$ cat config.mk
export PLATFORM = ihp-sg13g2
export DESIGN_NAME = cla_sub_pipe_64_flat
export DESIGN_NICKNAME = d
export VERILOG_FILES = /design/src/rtl/cla_sub_pipe_64_if.sv /design/src/rtl/cla_sub_pipe_64.sv /design/src/flat_wrapper.sv
export SDC_FILE = /design/constraint.sdc
export NUM_CORES = 1
export LEC_CHECK = 0
export BUFFER_PORTS_ARGS = -buffer_cell sg13g2_buf_2
export CAP_MARGIN = 40
export CORE_MARGIN = 20
export CORE_UTILIZATION = 46
export DETAILED_ROUTE_END_ITERATION = 8
export GPL_ROUTABILITY_DRIVEN = 0
export PLACE_DENSITY = 0.72
export SETUP_SLACK_MARGIN = 0.02
export SKIP_CTS_REPAIR_TIMING = 1
export SLEW_MARGIN = 20
export SYNTH_ARGS = -nofsm -noshare
export SYNTH_HDL_FRONTEND = slang
export SYNTH_SLANG_ARGS = --single-unit
export TNS_END_PERCENT = 5
$ cat constraint.sdc
create_clock -name clk -period 9.2 [get_ports clk]
set_input_delay 1.84 -clock clk [delete_from_list [all_inputs] [get_ports clk]]
set_output_delay 1.84 -clock clk [all_outputs]
set_load 0.005 [all_outputs]
$ cat src/rtl/cla_sub_pipe_64_if.sv
// Operand/result handshake bundle for the pipelined subtractor.
// master = operand producer and result consumer; slave = the subtractor.
interface cla_sub_pipe_64_if #(
    parameter int WIDTH = 64
);
    logic             in_valid;
    logic             in_ready;
    logic [WIDTH-1:0] a;
    logic [WIDTH-1:0] b;
    logic             bin;
    logic             out_valid;
    logic             out_ready;
    logic [WIDTH-1:0] diff;
    logic             bout;
    logic             ovf;

    modport master (
        output in_valid, a, b, bin, out_ready,
        input  in_ready, out_valid, diff, bout, ovf
    );

    modport slave (
        input  in_valid, a, b, bin, out_ready,
        output in_ready, out_valid, diff, bout, ovf
    );
endinterface

$ cat src/rtl/cla_sub_pipe_64.sv
// Pipelined a - b - bin built from SLICE-bit carry-lookahead slices, one slice per stage.
// Latency: STAGES clock edges counting the accepting edge; one result per cycle.
// Backpressure: global stall, in_ready = !out_valid || out_ready; every stage holds when stalled.
module cla_sub_pipe_64 #(
    parameter int WIDTH = 64,
    parameter int SLICE = 16
) (
    input  logic                  clk,
    input  logic                  rst,
    cla_sub_pipe_64_if.slave      bus
);
    localparam int STAGES = WIDTH / SLICE;

    typedef struct packed {
        logic             vld;
        logic             c;
        logic [WIDTH-1:0] a;
        logic [WIDTH-1:0] b;
        logic [WIDTH-1:0] diff;
    } stage_t;

    // Flat lookahead form: each carry is a sum of generate terms masked by propagate runs.
    function automatic logic [SLICE:0] cla_slice(
        input logic [SLICE-1:0] x,
        input logic [SLICE-1:0] y,
        input logic             cin
    );
        logic [SLICE-1:0] g;
        logic [SLICE-1:0] p;
        logic [SLICE:0]   c;
        logic             cc;
        logic             pp;
        g    = x & y;
        p    = x ^ y;
        c    = '0;
        c[0] = cin;
        for (int i = 0; i < SLICE; i++) begin
            cc = g[i];
            pp = p[i];
            for (int j = i - 1; j >= 0; j--) begin
                cc = cc | (pp & g[j]);
                pp = pp & p[j];
            end
            c[i+1] = cc | (pp & cin);
        end
        return {c[SLICE], p ^ c[SLICE-1:0]};
    endfunction

    stage_t           stage_q [STAGES-1];
    stage_t           stage_d [STAGES-1];
    logic [SLICE:0]   res     [STAGES];
    logic [WIDTH-1:0] diff_d;
    logic             ovf_d;
    logic             out_vld_q;
    logic             bout_q;
    logic             ovf_q;
    logic [WIDTH-1:0] diff_q;
    logic             advance;

    assign advance       = !out_vld_q || bus.out_ready;
    assign bus.in_ready  = advance;
    assign bus.out_valid = out_vld_q;
    assign bus.diff      = diff_q;
    assign bus.bout      = bout_q;
    assign bus.ovf       = ovf_q;

    always_comb begin
        // Subtraction as a + ~b with carry-in ~bin; the final carry is the inverted borrow.
        res[0]     = cla_slice(bus.a[SLICE-1:0], ~bus.b[SLICE-1:0], ~bus.bin);
        stage_d[0] = '{vld:  bus.in_valid,
                       c:    res[0][SLICE],
                       a:    bus.a,
                       b:    bus.b,
                       diff: {{(WIDTH-SLICE){1'b0}}, res[0][SLICE-1:0]}};
        for (int k = 1; k < STAGES - 1; k++) begin
            res[k]     = cla_slice(stage_q[k-1].a[k*SLICE +: SLICE],
                                   ~stage_q[k-1].b[k*SLICE +: SLICE],
                                   stage_q[k-1].c);
            stage_d[k]                        = stage_q[k-1];
            stage_d[k].c                      = res[k][SLICE];
            stage_d[k].diff[k*SLICE +: SLICE] = res[k][SLICE-1:0];
        end
        res[STAGES-1] = cla_slice(stage_q[STAGES-2].a[WIDTH-SLICE +: SLICE],
                                  ~stage_q[STAGES-2].b[WIDTH-SLICE +: SLICE],
                                  stage_q[STAGES-2].c);
        diff_d                        = stage_q[STAGES-2].diff;
        diff_d[WIDTH-SLICE +: SLICE]  = res[STAGES-1][SLICE-1:0];
        ovf_d = (stage_q[STAGES-2].a[WIDTH-1] != stage_q[STAGES-2].b[WIDTH-1]) &&
                (diff_d[WIDTH-1] != stage_q[STAGES-2].a[WIDTH-1]);
    end

    always_ff @(posedge clk or posedge rst) begin
        if (rst) begin
            for (int k = 0; k < STAGES - 1; k++) begin
                stage_q[k] <= '0;
            end
            out_vld_q <= 1'b0;
            diff_q    <= '0;
            bout_q    <= 1'b0;
            ovf_q     <= 1'b0;
        end else if (advance) begin
            for (int k = 0; k < STAGES - 1; k++) begin
                stage_q[k] <= stage_d[k];
            end
            out_vld_q <= stage_q[STAGES-2].vld;
            diff_q    <= diff_d;
            bout_q    <= ~res[STAGES-1][SLICE];
            ovf_q     <= ovf_d;
        end
    end
endmodule

$ cat src/flat_wrapper.sv
// flat-port wrapper written by rule: the top's interface ports become plain ports
module cla_sub_pipe_64_flat 
#(
    parameter int WIDTH = 64,
    parameter int SLICE = 16
)
  (clk, rst, bus_in_valid, bus_a, bus_b, bus_bin, bus_out_ready, bus_in_ready, bus_out_valid, bus_diff, bus_bout, bus_ovf);
  cla_sub_pipe_64_if #(.WIDTH(WIDTH)) bus_i ();
  input  logic clk;
  input  logic rst;
  input wire logic [$bits(bus_i.in_valid)-1:0] bus_in_valid;
  input wire logic [$bits(bus_i.a)-1:0] bus_a;
  input wire logic [$bits(bus_i.b)-1:0] bus_b;
  input wire logic [$bits(bus_i.bin)-1:0] bus_bin;
  input wire logic [$bits(bus_i.out_ready)-1:0] bus_out_ready;
  output wire logic [$bits(bus_i.in_ready)-1:0] bus_in_ready;
  output wire logic [$bits(bus_i.out_valid)-1:0] bus_out_valid;
  output wire logic [$bits(bus_i.diff)-1:0] bus_diff;
  output wire logic [$bits(bus_i.bout)-1:0] bus_bout;
  output wire logic [$bits(bus_i.ovf)-1:0] bus_ovf;
  assign bus_i.in_valid = bus_in_valid;
  assign bus_i.a = bus_a;
  assign bus_i.b = bus_b;
  assign bus_i.bin = bus_bin;
  assign bus_i.out_ready = bus_out_ready;
  assign bus_in_ready = bus_i.in_ready;
  assign bus_out_valid = bus_i.out_valid;
  assign bus_diff = bus_i.diff;
  assign bus_bout = bus_i.bout;
  assign bus_ovf = bus_i.ovf;
  cla_sub_pipe_64 #(.WIDTH(WIDTH), .SLICE(SLICE)) u_core (.clk(clk), .rst(rst), .bus(bus_i));
endmodule
==> metrics.csv, run 1 <==
metric,value,unit
relSlewSlack,0.885,
cts_max_level,3,
fin_worst_skew,11.5,ps
clockBufferDepth,3,
wirelength,48000,microns
well_tap_count,0,
die_h,294,microns
period_needed,4220,ps
yosysSeqAreaShare,0.594,
drv_slew,0,
hp-class,register to register,
fmax,0.237,GHz
cp.arrival,2380,ps
post_drt_wl_per_cell,27.8,microns
clockRootBuffer,buf_8,
drt-metal2-wl,26500,microns
dpl.hpwl,37600,microns
grt_max_degree,9,
crit_required,7360,ps
die_x,294,microns
synthesis.instances,1393,
grt_pass1_wl,74500,microns
core-area,0.0633,sq mm
critical_path_class,input port to output port,
worst_slew_pin_slew,288,ps
top_layer_used,Metal5,
grt-ovfl-total,0,
cts_buffers,55,
finalSetupViolations,0,
area_growth,16.0,%
numPortBuffers,200,
cts_tree,done,
ys_types,33,
vdd_drop_max,0.00258,V
drt_pass1_iterations,5,
via_per_inst,6.10,
synth_nets,1526,
cts_sinks,361,
grt_pass1_vias,11300,
critical_path.max_fanout,4,
clkTransAtPathRegs,20,ps
max_cap_violations,0,
initial_core_util,0.470,
status,"finished, final reports clean",
synth_common_cells,"dfrbpq_1, mux2_1, nand2_1",
dr_wl_metal4,830,microns
synth.most_common_cell,dfrbpq_1,
cellLeakagePower,2060,nW
drc_errors,0,
wl_metal3,20700,microns
drive_gt1_frac,0.157,
nets,1858,
yosysTopAreaCellShare,0.594,
hold_viol,0,
std_cell_rows,66,
endpoint_kind,output port,
hold_slack,280,ps
critPathLaunchType,input port,
antenna_found_initial,0,
drv_fanout,0,
yosysTopAreaCell,dfrbpq_1,
rsz0062_at_grt,false,
n_fill_cell,3268,
via_count,10500,
synth.area.top_cells,"dfrbpq_1, mux2_1, xnor2_1",
synth-main-ff-cell,dfrbpq_1,
antennaDiodeCount,0,
ys_seq_elements,361,
post-route-period-util,0.458,
postRouteAntennaNets,0,
yosys_warnings,1,
grt_usage,0.0713,
setup_tns,0,ps
avgSynthCellArea,21.4,sq um
powerDensity,176,mW/mm^2
clock_latency,320,ps
ios,201,
drtIter0Drc,400,
die_area,0.0867,sq mm
syn_area,0.0298,sq mm
-- cells in the final DEF (no fill, tap or decap), types with 46 or more instances in the layout --
master and count:
a21oi_1 74, buf_1 132, buf_16 49, buf_2 200, dfrbpq_1 361, mux2_1 271, nand2_1 104, nand2b_1 63
nor2_1 81, nor2b_1 46, o21ai_1 94, xnor2_1 73
-- report_power, final --
part	internal [mW]	switching, mW
logic	0.826	0.663
registers	3.03	0.272
clock network	0.842	0.435
-- worst max-delay path, stage by stage --
cell and delay, ps:
buf_2 60, nor2b_1 190, inv_1 170, buf_2 120
-- sequential cells by signal (all words and copies together) (netlist names) --
register and flops:
u_core.bus.diff 64, u_core.diff_d 48, u_core.bus.ovf 1, u_core.stage_q 36, u_core.bus.bout 1, u_core.stage_d 210, u_core.bus.out_valid 1
-- kinds of logic (layout without fill, tap and decap cells) --
family / Yosys count / count (layout) / synth area share
xor+xnor: 97 / 97 / 0.0473
flops: 361 / 361 / 0.594
mux: 272 / 272 / 0.166
simple gates: 365 / 365 / 0.104
buf+inv: 97 / 431 / 0.0225
compound gates: 201 / 201 / 0.0662
-- area by class of cell --
| type | count | area [sq um] | area share |
|---|---|---|---|
| Timing Repair Buffer | 332 | 2770 | 0.0803 |
| Clock inverter | 1 | 5.44 | 0.000158 |
| Multi-Input combinational cell | 935 | 11400 | 0.331 |
| Inverter | 40 | 218 | 0.00630 |
| Sequential cell | 361 | 17700 | 0.512 |
| Clock buffer | 58 | 2430 | 0.0705 |
-- through the flow --
stage / power [mW] / worst slack, ps / util / area (sq um) / cells
global route: 6.37 / 4880 / 0.545 / 34500 / 1727
global placement: 4.78 / 4920 / 0.507 / 32100 / 1668
CTS: 6.12 / 4920 / 0.545 / 34500 / 1727
detailed placement: 4.82 / 4920 / 0.507 / 32100 / 1668
floorplan: 4.43 / 1070 / - / 29800 / 1393
finish: 6.07 / 4980 / 0.545 / 34500 / 1727
-- per-layer routing --
layer	vias to the layer above	track usage
Metal5	-	0
Metal4	2	0
Metal3	112	0.114
Metal2	4678	0.177
Metal1	5749	-
-- final timing paths --
kind	startpoint	endpoint	slack, ps	cells after the start
max	bus_out_ready	bus_in_ready	4980	4
min reg2reg	u_core.diff_d[46]	u_core.diff_d[46]	280	2
max reg2reg	u_core.stage_d[99]	u_core.stage_q[192]	7190	11
min	u_core.diff_d[46]	u_core.diff_d[46]	280	2
max in group asynchronous	rst	u_core.stage_d[195]	5670	9
min in group asynchronous	rst	u_core.stage_d[293]	1860	2
No activity file was read; power rests on OpenSTA's default activity.
==> run 2, diff against run 1 <==
Clock period 9.2 ns to 4.17 ns, I/O delays scaled along.
==> run 2 against run 1 <==
Against the previous run: via count rose by 1.4%; total power up 120%; worst hold slack gained 1.4 ps; cell area rose by 0.16%; sequential share of layout area down 0.083 points; worst setup slack got worse by 3300 ps; critical path depth increased by 1; largest power group unchanged; clock power increased by 120%; flip-flop and latch count is the same; core utilization is 0.089 points higher; largest cell class unchanged; final cell count is 0.35% higher.
==> metrics.csv, run 2 (synthesis results as in run 1) <==
metric,value,unit,change
status,"finished, final reports clean",,unchanged
vdd_drop_max,0.00828,V,was 0.00258 V
via_per_inst,6.17,,was 6.10
hp-class,register to register,,unchanged
final_cell_mix,"dfrbpq_1, mux2_1, buf_2",,unchanged
drt_pass1_iterations,4,,was 5
cp_slowest_cell,inv_1,,was nor2b_1
critPathLaunchType,input port,,unchanged
clock_latency,320,ps,about the same
hold_slack,281,ps,was 280 ps
clockBufferDepth,3,,unchanged
cts_max_level,3,,unchanged
fin_util,0.546,,was 0.545
fin_worst_skew,9.72,ps,was 11.5 ps
finalSetupViolations,0,,unchanged
pre_cts_ws,1410,ps,was 4920 ps
fin_ws,1650,ps,was 4980 ps
clkPwrFrac,0.210,,was 0.211
die_h,294,microns,unchanged
design_area,0.0346,sq mm,was 0.0345 sq mm
grt_usage,0.0722,,was 0.0713
std_cell_rows,66,,unchanged
n_fill_cell,3247,,was 3268
setup_tns,0,ps,unchanged
antenna_found_initial,0,,unchanged
wirelength,48700,microns,was 48000 microns
p_switching,3.05,mW,was 1.37 mW
antennaDiodeCount,0,,unchanged
area_growth,16.2,%,was 16.0%
postRouteAntennaNets,0,,unchanged
well_tap_count,0,,unchanged
ios,201,,unchanged
drv_slew,0,,unchanged
worst_slew_pin_slew,291,ps,was 288 ps
drv_fanout,0,,unchanged
path_cells,"buf_2, nor2b_1, inv_1, buf_2, buf_2",,"was buf_2, nor2b_1, inv_1, buf_2"
drtIter0Drc,472,,was 400
rsz0062_at_grt,false,,unchanged
p_seq_frac,0.543,,was 0.544
critical_path_class,input port to output port,,unchanged
final_common_cell,dfrbpq_1,,unchanged
cpMostUsedCell,buf_2,,unchanged
grt_max_degree,9,,unchanged
post-route-period-util,0.604,,
grt_pass1_wl,74800,microns,was 74500 microns
nets,1864,,was 1858
clockRootBuffer,buf_8,,unchanged
endpoint_kind,output port,,unchanged
critical_path.max_fanout,8,,was 4
cts_sinks,361,,unchanged
grt-ovfl-total,0,,unchanged
die_x,294,microns,unchanged
grt_pass1_vias,11300,,about the same
combinationalPowerShare,0.247,,was 0.246
relSlewSlack,0.884,,was 0.885
cellLeakagePower,2060,nW,about the same
numPortBuffers,200,,unchanged
initial_core_util,0.470,,unchanged
cp.arrival,1680,ps,was 2380 ps
period_needed,2520,ps,
drc_errors,0,,unchanged
worst_path_largest_cell_delay,260,ps,was 190 ps
instances_no_fill,1733,,was 1727
post_drt_wl_per_cell,28.1,microns,was 27.8 microns
cts_buffers,55,,unchanged
hold_viol,0,,unchanged
die_area,0.0867,sq mm,unchanged
largest_register_ffs,210,,unchanged
crit_required,3340,ps,was 7360 ps
clkTransAtPathRegs,20,ps,about the same
cts_tree,done,,unchanged
max_cap_violations,0,,unchanged
drive_gt1_frac,0.159,,was 0.157
dpl.hpwl,38600,microns,was 37600 microns
switching_share,0.228,,was 0.226
dpl.cell_count,1674,,was 1668
placed_cell_area,0.0322,sq mm,was 0.0321 sq mm
fmax,0.397,GHz,
finalPower,13.4,mW,was 6.07 mW
core-area,0.0633,sq mm,unchanged
via_count,10700,,was 10500
p_int,10.4,mW,was 4.69 mW
powerDensity,388,mW/mm^2,was 176 mW/mm^2
-- run 2: worst paths after layout --
check	start	to	slack, ps	cells after the start
min reg2reg	u_core.diff_d[43]	u_core.diff_d[43]	280	2
max reg2reg	u_core.bus.out_valid	u_core.bus.diff[23]	2110	9
max in group asynchronous	rst	u_core.diff_d[35]	2160	7
min	u_core.diff_d[43]	u_core.diff_d[43]	280	2
min in group asynchronous	rst	u_core.bus.ovf	960	3
max	bus_out_ready	bus_in_ready	1650	5
-- run 2: power groups by stage --
stage	Sequential (mW)	Clock [mW]	Combinational [mW]
global route	7.42	2.97	3.66
finish	7.28	2.82	3.31
CTS	7.31	2.86	3.35
floorplan	7.16	0	2.55
global placement	7.30	0	3.25
detailed placement	7.34	0	3.33
-- run 2: layout make-up --
cell class                 count  area [sq um]  share of cell area
inverter                      40           220             0.00635
timing repair buffer         338          2830              0.0817
multi-input combinational    935         11400               0.330
clock inverter                 1          5.44            0.000157
clock buffer                  58          2430              0.0704
sequential                   361         17700               0.511
-- run 2: routing by layer --
| metal | share of wire | routed length, microns | global-route usage | vias to the layer above |
|---|---|---|---|---|
| Metal3 | 0.43 | 20700 | 0.114 | 163 |
| Metal4 | 0.027 | 1330 | 0.00363 | 0 |
| Metal1 | - | - | - | 5772 |
| Metal2 | 0.55 | 26600 | 0.178 | 4749 |
| Metal5 | 0 | 0 | 0 | - |
-- run 2: worst max-delay path: cells and delay by family --
kind          cells  cell delay (ps)
buf+inv           4              620
simple gates      1              230
==> run 3, diff against run 2 <==
Settings changed: PLACE_DENSITY 0.72 to 0.75.
Clock period 4.17 ns to 2 ns, I/O delays scaled along.
==> run 3 against run 2 <==
Against the previous run: core utilization grew 0.81 points; sequential power grew 110%; largest power group unchanged; via count is 1.3% higher; worst setup slack worse by 1500 ps; global-route usage about the same; total power increased by 110%; non-clock buffer count rose by 39; count of clock-buffer cells in the layout did not move; clock skew increased by 0.74 ps.
==> metrics.csv, run 3 (synthesis results as in run 1) <==
metric,value,unit,change
cp_slowest_cell,dfrbpq_1,,was inv_1
powerDensity,802,mW/mm^2,was 388 mW/mm^2
grt_max_degree,9,,unchanged
drt_pass1_iterations,5,,was 4
period_needed,1900,ps,
cts_tree,done,,unchanged
die_area,0.0867,sq mm,unchanged
worstHoldEndpoint,u_core.stage_d[276],,was u_core.diff_d[43]
hold_slack,249,ps,was 281 ps
drv_fanout,0,,unchanged
grt_pass1_vias,11300,,about the same
cts_max_level,3,,unchanged
path_buf_inv,0,,was 4
drive_gt1_frac,0.176,,was 0.159
drv_slew,0,,unchanged
clock_latency,320,ps,about the same
path_cells,"or2_1, a221oi_1, or3_1, a21o_2, a221oi_1, nor2b_2, a221oi_1, nor4_2, nor3_2, o21ai_1, mux2_1",,"was buf_2, nor2b_1, inv_1, buf_2, buf_2"
well_tap_count,0,,unchanged
cpMostUsedCell,a221oi_1,,was buf_2
fin_worst_skew,10.5,ps,was 9.72 ps
wl_metal3,21400,microns,was 20700 microns
wirelength,49000,microns,was 48700 microns
drtIter0Drc,424,,was 472
cts_buffers,55,,unchanged
dpl.cell_count,1709,,was 1674
final_cell_mix,"dfrbpq_1, mux2_1, buf_2",,unchanged
std_cell_rows,66,,unchanged
crit_required,2200,ps,was 3340 ps
crit_family,simple AND/OR/NAND/NOR gates,,was buffers and inverters
numPortBuffers,200,,unchanged
worst_path_largest_cell_delay,210,ps,was 260 ps
cp.arrival,2100,ps,was 1680 ps
critical_path_class,register to register,,was input port to output port
ios,201,,unchanged
via_count,10800,,was 10700
grt-ovfl-total,0,,unchanged
hold_viol,0,,unchanged
vdd_drop_max,0.0153,V,was 0.00828 V
hold_depth,3,,was 2
nets,1903,,was 1864
die_x,294,microns,unchanged
finalSetupViolations,0,,unchanged
drc_errors,0,,unchanged
cellLeakagePower,2040,nW,was 2060 nW
fmax,0.527,GHz,
reg2reg_to,u_core.stage_q[192],,was u_core.bus.diff[23]
dpl.hpwl,38400,microns,was 38600 microns
die_h,294,microns,unchanged
seqCellArea,0.0177,sq mm,about the same
critical_path.max_fanout,5,,was 8
rsz0062_at_grt,true,,was false
clkTransAtPathRegs,30,ps,was 20 ps
instances_no_fill,1772,,was 1733
postRouteAntennaNets,0,,unchanged
hp-class,input port to register,,was register to register
multiInputGateArea,0.0115,sq mm,was 0.0114 sq mm
max_cap_violations,0,,unchanged
clockBufferDepth,3,,unchanged
initial_core_util,0.470,,unchanged
r2r-start,u_core.stage_d[160],,was u_core.bus.out_valid
endpoint_kind,register,,was output port
r2r_slack,100,ps,was 2110 ps
rr_worst_depth,11,,was 9
hp-start,bus_b[18],,was u_core.diff_d[43]
worst_slew_pin_slew,354,ps,was 291 ps
relSlewSlack,0.859,,was 0.884
grt_pass1_wl,74800,microns,about the same
post-route-period-util,0.949,,
antennaDiodeCount,0,,unchanged
core-area,0.0633,sq mm,unchanged
critPathLaunchType,register,,was input port
via_per_inst,6.11,,was 6.17
dr_wl_metal4,977,microns,was 1330 microns
antenna_found_initial,0,,unchanged
drt-metal2-wl,26500,microns,was 26600 microns
final_common_cell,dfrbpq_1,,unchanged
largest_register_ffs,210,,unchanged
cts_sinks,361,,unchanged
area_growth,17.9,%,was 16.2%
grt_usage,0.0721,,was 0.0722
clockRootBuffer,buf_8,,unchanged
post_drt_wl_per_cell,27.6,microns,was 28.1 microns
n_fill_cell,3208,,was 3247
status,"finished, final reports clean",,unchanged
==> run 3: cell types whose count changed in the layout (fill, tap and decap cells not counted), sizes merged <==
cell	before	now
buf	396	435
==> run 3: tightest hold or removal path, cell delays in order <==
cell and delay [ps]:
buf_2 60, nand2_1 30, o21ai_1 40
==> run 3: layout make-up <==
class / count / area share
Clock buffer: 58 / 0.0694
Clock inverter: 1 / 0.000155
Inverter: 40 / 0.00656
Multi-Input combinational cell: 935 / 0.326
Sequential cell: 361 / 0.504
Timing Repair Buffer: 377 / 0.0940
==> run 3: stage by stage <==
step                      TNS [ps]  total power [mW]  worst slack [ps]  area (sq um)  utilization
final                            0              28.2               102         35100        0.554
after global routing         -80.0              29.5             -40.4         35100        0.554
after CTS                        0              28.3              1.18         35000        0.553
after detailed placement      -226              22.4             -98.8         32600        0.515
after global placement       -84.9              22.1             -50.4         32600        0.515
after floorplan                  0              20.1               177         29800            -
==> run 3: power breakdown <==
group	switching [mW]	internal, mW
Combinational	3.14	3.97
Sequential	1.26	13.9
Clock	2.02	3.87
==> run 3: how the worst max path moves through the flow <==
stage / slack, ps / startpoint / cells after the start / endpoint
after floorplan: 180 / bus_a[0] / 11 / u_core.stage_d[207]
after global placement: -50 / bus_a[0] / 13 / u_core.stage_d[207]
after detailed placement: -100 / bus_a[0] / 12 / u_core.stage_d[207]
after CTS: 1 / u_core.stage_d[99] / 11 / u_core.stage_q[192]
after global routing: -40 / u_core.stage_d[274] / 11 / u_core.stage_d[27]
final: 100 / u_core.stage_d[160] / 11 / u_core.stage_q[192]
==> run 3: metal layers <==
metal   global-route usage  share of wire
Metal2               0.177           0.54
Metal3               0.117           0.44
Metal4            0.000646          0.020
Metal5                   0              0
